[src/rtl/ddr_lane_arbiter.sv]
// Round-robin scheduler sharing one dual-edge output lane among NUM_REQ requesters.
// Each accepted beat is registered as a hi-phase / lo-phase word pair for the DDR capture stage.
module ddr_lane_arbiter #(
   parameter int unsigned NUM_REQ   = 4,
   parameter int unsigned DATA_W    = 8,
   parameter int unsigned MAX_BURST = 4
) (
   input  logic                          clk,
   input  logic                          rst_n,
   input  logic                          lane_en,
   input  logic [NUM_REQ-1:0]            req_valid,
   input  logic [NUM_REQ*2*DATA_W-1:0]   req_data,
   input  logic [NUM_REQ-1:0]            req_last,
   output logic [NUM_REQ-1:0]            req_ready,
   output logic [DATA_W-1:0]             lane_hi_data,
   output logic [DATA_W-1:0]             lane_lo_data,
   output logic                          lane_vld,
   output logic [$clog2(NUM_REQ)-1:0]    lane_owner,
   output logic                          busy
);

   localparam int unsigned OW = $clog2(NUM_REQ);
   localparam int unsigned BW = (MAX_BURST > 1) ? $clog2(MAX_BURST) : 1;

   localparam logic [0:0] IDLE  = 1'b0;
   localparam logic [0:0] BURST = 1'b1;

   logic [0:0]          state;
   logic [OW-1:0]       rr_ptr;
   logic [BW-1:0]       beat_cnt;

   logic                found;
   logic [OW-1:0]       pick;
   int unsigned         idx;

   logic [2*DATA_W-1:0] own_words;
   logic                own_valid;
   logic                own_last;
   logic                hs;
   logic                burst_end;

   // First valid requester at or after rr_ptr, wrapping modulo NUM_REQ.
   always_comb begin
      found = 1'b0;
      pick  = '0;
      idx   = 0;
      for (int unsigned k = 0; k < NUM_REQ; k++) begin
         idx = (32'(rr_ptr) + k) % NUM_REQ;
         if (!found && req_valid[idx]) begin
            found = 1'b1;
            pick  = OW'(idx);
         end
      end
   end

   always_comb begin
      own_words = '0;
      own_valid = 1'b0;
      own_last  = 1'b0;
      for (int unsigned i = 0; i < NUM_REQ; i++) begin
         if (lane_owner == OW'(i)) begin
            own_words = req_data[i*2*DATA_W +: 2*DATA_W];
            own_valid = req_valid[i];
            own_last  = req_last[i];
         end
      end
   end

   always_comb begin
      req_ready = '0;
      if (state == BURST) begin
         req_ready[lane_owner] = lane_en;
      end
   end

   assign hs        = (state == BURST) && lane_en && own_valid;
   assign burst_end = own_last || (beat_cnt == BW'(MAX_BURST - 1));
   assign busy      = (state == BURST);

   always_ff @(posedge clk) begin
      if (!rst_n) begin
         state        <= IDLE;
         rr_ptr       <= '0;
         lane_owner   <= '0;
         beat_cnt     <= '0;
         lane_vld     <= 1'b0;
         lane_hi_data <= '0;
         lane_lo_data <= '0;
      end else begin
         lane_vld <= hs;
         if (hs) begin
            lane_hi_data <= own_words[DATA_W-1:0];
            lane_lo_data <= own_words[2*DATA_W-1:DATA_W];
         end
         case (state)
            IDLE: begin
               if (lane_en && found) begin
                  lane_owner <= pick;
                  beat_cnt   <= '0;
                  state      <= BURST;
               end
            end
            default: begin
               if (hs) begin
                  if (burst_end) begin
                     state  <= IDLE;
                     rr_ptr <= (lane_owner == OW'(NUM_REQ - 1)) ? '0 : lane_owner + 1'b1;
                  end else begin
                     beat_cnt <= beat_cnt + 1'b1;
                  end
               end
            end
         endcase
      end
   end

endmodule

[config.mk]
export PLATFORM = ihp-sg13g2
export DESIGN_NAME = ddr_lane_arbiter
export DESIGN_NICKNAME = d
export VERILOG_FILES = /design/src/rtl/ddr_lane_arbiter.sv
export SDC_FILE = /design/constraint.sdc
export NUM_CORES = 1
export LEC_CHECK = 0
export BUFFER_PORTS_ARGS = -buffer_cell sg13g2_buf_2
export CAP_MARGIN = 20
export CORE_ASPECT_RATIO = 1.5
export CORE_MARGIN = 17
export CORE_UTILIZATION = 40
export CTS_BUF_LIST = sg13g2_buf_16
export DETAILED_ROUTE_END_ITERATION = 10
export HOLD_SLACK_MARGIN = 0.03
export PLACE_DENSITY = 0.79
export SLEW_MARGIN = 20
export SYNTH_ARGS = -nofsm -noshare
export SYNTH_HDL_FRONTEND = slang
export SYNTH_SLANG_ARGS = --single-unit
[constraint.sdc]
create_clock -name clk -period 1.1 [get_ports clk]
set_input_delay 0.055 -clock clk [delete_from_list [all_inputs] [get_ports clk]]
set_output_delay 0.055 -clock clk [all_outputs]
set_load 0.01 [all_outputs]
==> summary.md, run 1 <==
| Metric | Value |
|---|---|
| Final setup violation count | `0` |
| Critical-path top delay cell | `dfrbpq_2` |
| Status | `finished, final reports clean` |
| Die ar. | `about 14000 um^2` |
| Fin crit share | `roughly 95%` |
| GRT Util Overall | `a little over 7%` |
| Post-route minimum period | `~1.0 ns` |
| Placed Cells | `roughly 270` |
| Clock transition at path regs | `0.02 ns` |
| Setup repair after global routing missed its margin | `true` |
| Reg2Reg Setup Slack | `roughly 0.052 ns` |
| Layout area overhead | `47.87%` |
| FF-to-FF End | `busy` |
| Post-place setup slack | `-0.01733 ns` |
| Hold WC Path Type | `in -> reg` |
| Leak pwr | `0.2080 uW` |
| CTS H-Tree Depth | `2` |
| Final net count | `350` |
| Vias in the first global route | `1433` |
| Fmax | `0.9543 GHz` |
| Hold Vio Cnt, Final | `0` |
| Max-fanout violation count | `0` |
| Total global routing overflow | `0` |
| CTS tree | `built` |
| Core area | `7054 um^2` |
| CTS Hold Bufs | `0` |
| Worst Min Path Start | `rst_n` |
| Yosys reg bits | `24` |
| Crit Path Max Fanout | `7` |
| CTS Buf Count | `5` |
| WL/cell | `around 27 um` |
| Num Clock Sinks | `24` |
| Final Util | `approximately three fifths` |
| Routed Antenna Nets | `0` |
| Remaining DRCs | `0` |
| Post-Syn Area per Cell | `21.01 um^2` |
| IO Port Bufs | `slightly below 100` |
| R2R Path Start | `lane_owner[1]` |
| Hold Path Depth | `3` |
| 1st-pass router iterations | `4` |
| Synth Warn # | `1` |
| Routed wl Metal3 | `about 2.5 mm` |
| CP max stage delay | `0.24 ns` |
| Post-Syn Instances | `~140` |
| Worst Path Arrival | `roughly 1.1 ns` |
| Critical path required time | `approximately 1.1 ns` |
| Initial DRC count | `95` |
| Fin Setup TNS | `0 ns` |
| Worst vdd ir | `between 5000 and 6000 uV` |
| Placer Congestion | `~0.52` |
| Die height | `138.3 um` |
| Die width | `103.5 um` |
| Share of cells above drive strength 1 | `42.75%` |
| Critical path launch point type | `flip-flop` |
| Worst skew pair latency | `roughly 0.13 ns` |
| Via Count | `roughly 1400` |
| Final hold slack | `roughly 0.12 ns` |
| Setup Crit Path Kind | `reg -> reg` |
| Number of fill cells in the layout | `around 350` |
| Critical Path End Type | `flip-flop` |
| Initial core utilization | `between 40% and 50%` |
| Final Non-Filler Cells | `between 200 and 300` |
| Slew @ Worst Pin | `between 0.2 and 0.25 ns` |
| Metal2 Wirelength | `4.931 mm` |
| Metal4 wire len | `between 70 and 80 um` |
| Seq/Total Area, Yosys | `approximately two fifths` |
| Synth cell types | `24` |
| Row count | `27` |
| DP HPWL | `~6.3 mm` |
| Cells on worst reg2reg path | `6` |
| Vias/cell | `5.167` |
| Clock Tree Root | `buf_16` |
| PwrDens | `approximately 590 nW/um^2` |
| Wirelength, routed | `between 7 and 8 mm` |
| Crit-path cells | `mux2_1 > nand2b_2 > buf_1 > a21oi_2 > o21ai_1 > and2_1` |
| Worst-case clock buffer depth | `2` |
| First-pass GRT wire length | `about 11 mm` |
| Max cap viols | `0` |
| Max-Slew Margin vs Limit | `91.80%` |
| Clk_skew | `between 0.001 and 0.0015 ns` |
| Synthesized area | `2899 um^2` |
| Largest net degree at the start of global routing | `9` |
| Final-report max-slew violation count | `0` |
| Worst Setup Slack, final | `0.05211 ns` |
| Tapcell Cnt | `0` |
| ANT cells | `0` |
| Number of top-level pins | `99` |
| Sink of the worst hold path | `beat_cnt[1]` |
| Initial antenna violation count | `0` |
synthesized netlist by cell type (all sizes together):
master / n / area share [%]
and2: 20 / 6.3
o21ai: 3 / 0.94
mux4: 17 / 22
nor3: 2 / 0.63
or4: 2 / 1.0
xnor2: 1 / 0.50
buf: 10 / 4.1
a22oi: 1 / 0.37
inv: 4 / 0.75
a21o: 1 / 0.44
a21oi: 9 / 2.8
nor2: 9 / 2.3
nand2b: 5 / 1.9
nor2b: 2 / 0.63
nand3: 3 / 0.94
dfrbpq: 24 / 41
tiehi: 1 / 0.25
nand3b: 2 / 0.88
nand2: 4 / 1.1
mux2: 18 / 11
how the worst max path moves through the flow:
stage / from / end / slack, ns / depth (start not counted)
finish: lane_owner[1] / busy / 0.05 / 6
floorplan: lane_owner[0] / lane_hi_data[3] / 0.01 / 7
detailed placement: lane_owner[1] / lane_lo_data[4] / -0.02 / 5
global placement: lane_owner[1] / lane_lo_data[4] / 0.02 / 5
global route: busy / lane_lo_data[2] / -0.01 / 6
CTS: busy / lane_hi_data[5] / 0.01 / 6
cells by family (layout without fill, tap and decap cells):
group                     count (synthesis)  count (layout)  share of synthesized area, %
other                                     1              24                        0.2503
and+or+nand+nor                          49              49                         15.64
DFF                                      24              24                         40.55
AOI/OAI and AO/OA                        14              14                         4.567
xor gates and xnor gates                  1               1                        0.5006
buffers and inverters                    14             129                         4.881
muxes                                    35              35                         33.60
sequential cells by signal, indices dropped and copies added (netlist names):
| name | flops |
|---|---|
| beat_cnt | 2 |
| busy | 1 |
| lane_hi_data | 8 |
| lane_lo_data | 8 |
| lane_owner | 2 |
| lane_vld | 1 |
| rr_ptr | 2 |
metrics by stage:
step | instance area, um^2 | power (uW)
finish | 4287 | 2514
global route | 4287 | 2597
CTS | 4231 | 2523
floorplan | 3081 | 1440
detailed placement | 3981 | 1581
global placement | 3981 | 1572
metal layers:
layer	up-vias	share of wire, %	global-route usage [%]
Metal2	620	66	22.45
Metal3	16	33	8.006
Metal1	790	-	-
Metal5	-	0	0
Metal4	0	1.0	0
critical path: cells and delay by family, from the launching register on:
family | cells | cell delay, ns
AOI/OAI and AO/OA | 2 | 0.23
buffers and inverters | 1 | 0.09
DFF | 1 | 0.24
muxes | 1 | 0.20
and+or+nand+nor | 2 | 0.18
cell type report:
class	instances	area (um^2)	area share, %
multi-input cells	99	1586	36.99
tie cells	24	174.2	4.063
repair buffers	117	1083	25.26
clock buffers	5	226.8	5.290
clock inverters	3	16.33	0.3809
flip-flops and latches	24	1179	27.51
inverters	4	21.77	0.5078
cell usage in the layout (no fill, tap or decap), types with 2 or more instances in the layout:
cell | synthesis | layout
nor2b_1 | 2 | 2
dfrbpq_1 | 24 | 22
mux2_1 | 18 | 18
mux4_1 | 17 | 17
a21oi_2 | 0 | 2
buf_2 | 0 | 100
dfrbpq_2 | 0 | 2
nand2_1 | 3 | 3
nand2b_1 | 3 | 3
buf_16 | 0 | 5
a21oi_1 | 9 | 7
o21ai_1 | 3 | 3
and2_1 | 20 | 20
buf_4 | 2 | 5
tiehi | 1 | 24
or4_1 | 2 | 2
inv_1 | 4 | 7
nor3_1 | 2 | 2
nand3_1 | 3 | 3
nand2b_2 | 2 | 2
buf_1 | 6 | 11
nand3b_1 | 2 | 2
nor2_1 | 9 | 9
repair_timing:
action,in CTS,in global routing
gates cloned,0,0
setup buffers,0,3
gates resized for setup,2,7
hold endpoints to repair,0,0
endpoints found under the setup margin,11,19
pin swaps,0,2
power breakdown:
group          switching, uW  internal [uW]  total, uW
Sequential              13.6           1220       1240
Combinational            132            215        348
Clock                    260            670        930
Total                    406           2110       2510
(Power assumes the default switching activity.)
==> inputs of run 2 (changes only) <==
Settings changed: CELL_PAD_IN_SITES_DETAIL_PLACEMENT from default to 1, CELL_PAD_IN_SITES_GLOBAL_PLACEMENT from default to 1, CORE_UTILIZATION 40 to 32, PLACE_DENSITY 0.79 to 0.82.
==> run 2 against run 1 <==
  * Sequential share of layout area shrank 0.36 points
  * Clock skew is 0.00069 ns lower
  * Routed wire length grew 9.4%
  * Critical endpoint is now lane_lo_data[4]
  * Largest cell class unchanged
  * Highest routed layer is now Metal5
==> summary.md, run 2 (synthesized netlist as in run 1, its figures left out) <==
| Metric | Value |
|---|---|
| Status | `finished, final reports clean (unchanged)` |
| Critical path launch point type | `flip-flop (unchanged)` |
| CP max stage delay | `0.19 ns (was 0.24 ns)` |
| FF-to-FF End | `lane_lo_data[4] (was busy)` |
| Critical Path End Type | `flip-flop (unchanged)` |
| Num Clock Sinks | `24 (unchanged)` |
| Layout area overhead | `50.06% (was 47.87%)` |
| Placer Congestion | `0.5083 (was 0.5222)` |
| Hold Vio Cnt, Final | `0 (unchanged)` |
| GRT Util Overall | `6.658% (was 7.150%)` |
| Fin Setup TNS | `0 ns (unchanged)` |
| Max cap viols | `0 (unchanged)` |
| 1st-pass router iterations | `4 (unchanged)` |
| Family with the most delay on the worst path | `simple AND/OR/NAND/NOR gates (was flip-flops)` |
| CTS Buf Count | `5 (unchanged)` |
| Initial DRC count | `122 (was 95)` |
| Initial core utilization | `33.08% (was 41.10%)` |
| Biggest regs | `lane_hi_data: 8 flops, lane_lo_data: 8 flops (unchanged)` |
| Worst vdd ir | `2091 uV (was 5304 uV)` |
| Commonest non-fill, non-tap cell in the layout | `buf_2 (unchanged)` |
| Setup Crit Path Kind | `reg -> reg (unchanged)` |
| Die ar. | `16820 um^2 (was 14310 um^2)` |
| Worst Min Path Start | `rst_n (unchanged)` |
| Initial antenna violation count | `0 (unchanged)` |
| ANT cells | `0 (unchanged)` |
| IO Port Bufs | `98 (unchanged)` |
| Clock transition at path regs | `0.02 ns (about the same)` |
| Number of fill cells in the layout | `612 (was 351)` |
| Sink of the worst hold path | `beat_cnt[1] (unchanged)` |
| CTS tree | `built (unchanged)` |
| Hold WC Path Type | `in -> reg (unchanged)` |
| Most frequent cells in the layout | `100 x buf_2, 24 x tiehi, 21 x dfrbpq_1 (was 100 x buf_2, 24 x tiehi, 22 x dfrbpq_1)` |
| Fin crit share | `98.01% (was 95.26%)` |
| Setup repair after global routing missed its margin | `true (unchanged)` |
| CTS H-Tree Depth | `2 (unchanged)` |
| Vias/cell | `5.389 (was 5.167)` |
| Final-report max-slew violation count | `0 (unchanged)` |
| Die height | `150.6 um (was 138.3 um)` |
| Max-fanout violation count | `0 (unchanged)` |
| Die width | `111.7 um (was 103.5 um)` |
| R2R Path Start | `lane_owner[0] (was lane_owner[1])` |
| DP HPWL | `6.997 mm (was 6.345 mm)` |
| Reg2Reg Setup Slack | `0.02 ns (was 0.05 ns)` |
| Share of cells above drive strength 1 | `42.86% (was 42.75%)` |
| Number of top-level pins | `99 (unchanged)` |
| Routed Antenna Nets | `0 (unchanged)` |
| Core area | `8764 um^2 (was 7054 um^2)` |
| Crit Path Max Fanout | `7 (unchanged)` |
| Wirelength, routed | `8.167 mm (was 7.462 mm)` |
| First-pass GRT wire length | `11.66 mm (was 10.70 mm)` |
| Total global routing overflow | `0 (unchanged)` |
| Final Power | `2534 uW (was 2514 uW)` |
| Remaining DRCs | `0 (unchanged)` |
| Slew @ Worst Pin | `0.1893 ns (was 0.2056 ns)` |
| Worst skew pair latency | `0.13 ns (about the same)` |
| Critical path required time | `1.12 ns (about the same)` |
| Max-Slew Margin vs Limit | `92.45% (was 91.80%)` |
| Worst-case clock buffer depth | `2 (unchanged)` |
| Clk_skew | `0.0005080 ns (was 0.001202 ns)` |
| Fmax | `0.9275 GHz (was 0.9543 GHz)` |
| Worst path buffer plus inverter count | `1 (unchanged)` |
| WL/cell | `29.17 um (was 27.04 um)` |
| Post-route minimum period | `1.078 ns (was 1.048 ns)` |
| PwrDens | `582.4 nW/um^2 (was 586.4 nW/um^2)` |
| Largest net degree at the start of global routing | `9 (unchanged)` |
| Leak pwr | `0.2776 uW (was 0.2080 uW)` |
| Hold Path Depth | `3 (unchanged)` |
| Tapcell Cnt | `0 (unchanged)` |
| Worst Path Arrival | `1.10 ns (was 1.06 ns)` |
| Clock Tree Root | `buf_16 (unchanged)` |
| Cells on worst reg2reg path | `6 (unchanged)` |
| Via Count | `1509 (was 1426)` |
| Critical-path top delay cell | `dfrbpq_2 (unchanged)` |
| Row count | `30 (was 27)` |
| Crit-path cells | `nand3b_1 > nand2b_2 > nand2_2 > buf_8 > mux2_1 > and2_1 (was mux2_1 > nand2b_2 > buf_1 > a21oi_2 > o21ai_1 > and2_1)` |
| Final setup violation count | `0 (unchanged)` |
| Vias in the first global route | `1546 (was 1433)` |
| Final net count | `354 (was 350)` |
==> run 2: cell types whose count changed in the layout (fill, tap and decap cells not counted) <==
cell and delta:
dfrbpq_1 -1, a21oi_2 -1, buf_4 -2, dfrbpq_2 +1, nor2b_1 -1, nor2b_2 +1
a21oi_1 +1, buf_8 +3, buf_1 +3
==> run 2: how the worst max path moves through the flow <==
| stage | to | slack, ns | startpoint | cells past startpoint |
|---|---|---|---|---|
| 2_1_floorplan | lane_hi_data[3] | 0.01 | lane_owner[0] | 7 |
| 3_3_place_gp | lane_lo_data[4] | 0.02 | lane_owner[0] | 6 |
| 3_5_place_dp | lane_hi_data[3] | -0.01 | busy | 6 |
| 4_1_cts | beat_cnt[0] | 0.005 | busy | 6 |
| 5_1_grt | lane_lo_data[4] | -0.05 | lane_owner[0] | 6 |
| 6_report | lane_lo_data[4] | 0.02 | lane_owner[0] | 6 |
==> run 2: what timing repair did <==
item | CTS | global route
hold buffers | 0 | 0
endpoints found under the hold margin | 0 | 0
resized for setup | 3 | 3
pin swaps | 1 | 1
endpoints found under the setup margin | 7 | 17
setup buffers | 3 | 4
==> run 2: final cells by class <==
type                       instances  area (um^2)  share of cell area (%)
sequential                        24         1181                   27.15
clock buffer                       5        226.8                   5.213
multi-input combinational         99         1584                   36.41
timing repair buffer             121         1147                   26.36
clock inverter                     3        16.33                  0.3753
tie                               24        174.2                   4.003
inverter                           4        21.77                  0.5004
==> run 2: where the power goes <==
| part | internal, uW | switching (uW) |
|---|---|---|
| registers | 1220 | 14.1 |
| logic | 223 | 135 |
| clock network | 670 | 267 |
==> run 2: per-stage QoR <==
stage | area (um^2) | setup WS, ns | hold WS [ns] | utilization [%] | cells
after floorplan | 3081 | 0.01441 | 0.1819 | - | 161
after global placement | 4013 | 0.01739 | 0.2443 | 45.80 | 265
after detailed placement | 4013 | -0.01339 | 0.2587 | 45.80 | 265
after CTS | 4295 | 0.005158 | 0.1134 | 49.01 | 276
after global routing | 4351 | -0.04704 | 0.1219 | 49.65 | 280
final | 4351 | 0.02184 | 0.1163 | 49.65 | 280
==> run 2: metal layers <==
metal   vias up  track usage, %  wire, um
Metal1      803               -         -
Metal2      672           21.65      5624
Metal3       32           7.004      2405
Metal4        2               0       132
Metal5        -               0         4
==> run 2: worst reg2reg max path: cells and delay by family (launching register included) <==
| kind | cells | stage delay (ns) |
|---|---|---|
| simple gates | 4 | 0.50 |
| flops | 1 | 0.19 |
| mux | 1 | 0.16 |
| buf+inv | 1 | 0.10 |
==> inputs of run 3 (changes only) <==
Settings changed: BUFFER_PORTS_ARGS -buffer_cell sg13g2_buf_2 to default, CORE_UTILIZATION 32 to 40, DONT_BUFFER_PORTS from default to 1, PLACE_DENSITY 0.82 to 0.76.
==> run 3 against run 2 <==
  * Via count is 26% lower
  * Clock-buffer cell count unchanged
  * Total power decreased by 4.3%
  * Combinational power decreased by 34%
  * Clock skew is 0.0020 ns higher
  * Global-route usage hardly changed
  * Core utilization shrank 0.47 points
  * Non-clock buffer count shrank 97
  * Sequential share of layout area grew 6.9 points
  * Clock power rose by 0.5%
  * Critical path depth unchanged
  * Critical path type unchanged
==> summary.md, run 3 (synthesized netlist as in run 1, its figures left out) <==
| Metric | Value |
|---|---|
| Worst skew pair latency | `0.13 ns (about the same)` |
| Final net count | `257 (was 354)` |
| Placed inst area | `3112 um^2 (was 4013 um^2)` |
| NetSw | `386.0 uW (was 417.0 uW)` |
| Initial DRC count | `84 (was 122)` |
| Biggest regs | `lane_hi_data: 8 flops, lane_lo_data: 8 flops (unchanged)` |
| CTS Buf Count | `5 (unchanged)` |
| Power Internal | `2038 uW (was 2117 uW)` |
| Commonest non-fill, non-tap cell in the layout | `tiehi (was buf_2)` |
| Vias in the first global route | `1189 (was 1546)` |
| Setup crit start | `lane_owner[0] (unchanged)` |
| Via Count | `1119 (was 1509)` |
| Initial core utilization | `41.10% (was 33.08%)` |
| Metal4 wire len | `134 um (was 132 um)` |
| Crit-path cells | `nand3b_1 > nand2b_2 > nand2_2 > buf_8 > mux2_1 > and2_1 (unchanged)` |
| Placer Congestion | `0.5299 (was 0.5083)` |
| Status | `finished, final reports clean (unchanged)` |
| Setup Crit Path Kind | `reg -> reg (unchanged)` |
| CP max stage delay | `0.19 ns (about the same)` |
| Post-route minimum period | `1.055 ns (was 1.078 ns)` |
| Final Power | `2424 uW (was 2534 uW)` |
| Crit Path Max Fanout | `8 (was 7)` |
| Gate power share | `9.8% (was 14.1%)` |
| Reg2Reg Setup Slack | `0.05 ns (was 0.02 ns)` |
| Family with the most delay on the worst path | `simple AND/OR/NAND/NOR gates (unchanged)` |
| Core area | `7054 um^2 (was 8764 um^2)` |
| ANT cells | `0 (unchanged)` |
| Worst Setup EP | `lane_lo_data[6] (was lane_lo_data[4])` |
| Fmax | `0.9479 GHz (was 0.9275 GHz)` |
| Max-Slew Margin vs Limit | `92.22% (was 92.45%)` |
| Max-fanout violation count | `0 (unchanged)` |
| Fin Setup TNS | `0 ns (unchanged)` |
| Max cap viols | `0 (unchanged)` |
| Initial antenna violation count | `0 (unchanged)` |
| Critical-path top delay cell | `dfrbpq_2 (unchanged)` |
| GRT Util Overall | `6.693% (was 6.658%)` |
| Die width | `103.5 um (was 111.7 um)` |
| Metal2 Wirelength | `4.246 mm (was 5.624 mm)` |
| Largest net degree at the start of global routing | `18 (was 9)` |
| Layout area overhead | `19.65% (was 50.06%)` |
| Hold WC Path Type | `in -> reg (unchanged)` |
| Clock transition at path regs | `0.02 ns (about the same)` |
| Worst-case clock buffer depth | `2 (unchanged)` |
| PwrDens | `698.8 nW/um^2 (was 582.4 nW/um^2)` |
| Row count | `27 (was 30)` |
| Routed Antenna Nets | `0 (unchanged)` |
| Net Sw Frac | `15.92% (was 16.46%)` |
| Critical path launch point type | `flip-flop (unchanged)` |
| Clock power frac | `38.9% (was 37.0%)` |
| Total global routing overflow | `0 (unchanged)` |
| Share of cells above drive strength 1 | `11.48% (was 42.86%)` |
| Fin crit share | `95.91% (was 98.01%)` |
| Worst vdd ir | `4573 uV (was 2091 uV)` |
| Final Cell Area | `3469 um^2 (was 4351 um^2)` |
| Setup repair after global routing missed its margin | `true (unchanged)` |
| Sequential Power Share | `51.3% (was 48.9%)` |
| Final setup violation count | `0 (unchanged)` |
| First-pass GRT wire length | `9.907 mm (was 11.66 mm)` |
| FF-to-FF End | `lane_lo_data[6] (was lane_lo_data[4])` |
| Worst Path Arrival | `1.08 ns (was 1.10 ns)` |
| Worst path buffer plus inverter count | `1 (unchanged)` |
| Number of top-level pins | `99 (unchanged)` |
| Final-report max-slew violation count | `0 (unchanged)` |
| Worst path depth | `6 (unchanged)` |
| CTS tree | `built (unchanged)` |
| Wirelength, routed | `7.057 mm (was 8.167 mm)` |
| Final Util | `49.18% (was 49.65%)` |
| Die ar. | `14310 um^2 (was 16820 um^2)` |
| Slew @ Worst Pin | `0.1951 ns (was 0.1893 ns)` |
| Hold Vio Cnt, Final | `0 (unchanged)` |
| Tapcell Cnt | `0 (unchanged)` |
| Critical path required time | `1.12 ns (about the same)` |
| IO Port Bufs | `0 (was 98)` |
| Routed wl Metal3 | `2.676 mm (was 2.405 mm)` |
| Remaining DRCs | `0 (unchanged)` |
| WL/cell | `38.56 um (was 29.17 um)` |
| CTS H-Tree Depth | `2 (unchanged)` |
| Most frequent cells in the layout | `24 x tiehi, 21 x dfrbpq_1, 20 x and2_1 (was 100 x buf_2, 24 x tiehi, 21 x dfrbpq_1)` |
| Vias/cell | `6.115 (was 5.389)` |
| Leak pwr | `0.2311 uW (was 0.2776 uW)` |
| Die height | `138.3 um (was 150.6 um)` |
| Num Clock Sinks | `24 (unchanged)` |
| 1st-pass router iterations | `4 (unchanged)` |
| DP HPWL | `5.643 mm (was 6.997 mm)` |
| Clock Tree Root | `buf_16 (unchanged)` |
| Clk_skew | `0.002513 ns (was 0.0005080 ns)` |
| Critical Path End Type | `flip-flop (unchanged)` |
| Cells on worst reg2reg path | `6 (unchanged)` |
| R2R Path Start | `lane_owner[0] (unchanged)` |
[run 3: cell count changes in the layout (fill, tap and decap cells not counted), sizes merged]
cell,change
buf,-99
dlygate4sd3,+2
[run 3: final cells by class]
type                       instances  area [um^2]
timing repair buffer              24        261.3
sequential                        24         1181
tie                               24        174.2
clock buffer                       5        226.8
inverter                           4        21.77
fill                             459         3585
clock inverter                     3        16.33
multi-input combinational         99         1588
[run 3: power by group through the flow]
stage                     logic, uW  registers [uW]  clock network (uW)
after floorplan                 194            1250                   0
after global placement          212            1250                   0
after detailed placement        220            1250                   0
after CTS                       231            1240                 951
after global routing            258            1250                 988
final                           238            1240                 942
[run 3: worst min path at each step]
stage                     cells after the start   from          end
after floorplan                               2  rst_n     lane_vld
after global placement                        2  rst_n  beat_cnt[1]
after detailed placement                      2  rst_n  beat_cnt[1]
after CTS                                     2  rst_n  beat_cnt[0]
after global routing                          2  rst_n  beat_cnt[0]
final                                         2  rst_n  beat_cnt[0]
[run 3: routing by layer]
layer | share of wire [%] | GRT usage [%] | vias up
Metal2 | 60 | 19.87 | 498
Metal3 | 38 | 8.361 | 18
Metal1 | - | - | 603
Metal4 | 1.9 | 0 | 0
Metal5 | 0 | 0 | -
[run 3: timing repair]
action                                  CTS  global route
pin swaps                                 0             2
gates resized for setup                   1             5
setup buffers                             0             6
hold buffers                              2             0
hold endpoints to repair                 17             0
endpoints found under the setup margin    8            19
[run 3: per-stage QoR]
stage               instances  hold slack (ns)  setup WS (ns)
finish                    183          0.03299        0.04504
global route              183          0.03405       -0.01402
CTS                       175          0.03224       0.002510
detailed placement        165           0.1537       -0.01485
global placement          165           0.1523        0.01381
floorplan                 161           0.1819        0.01441
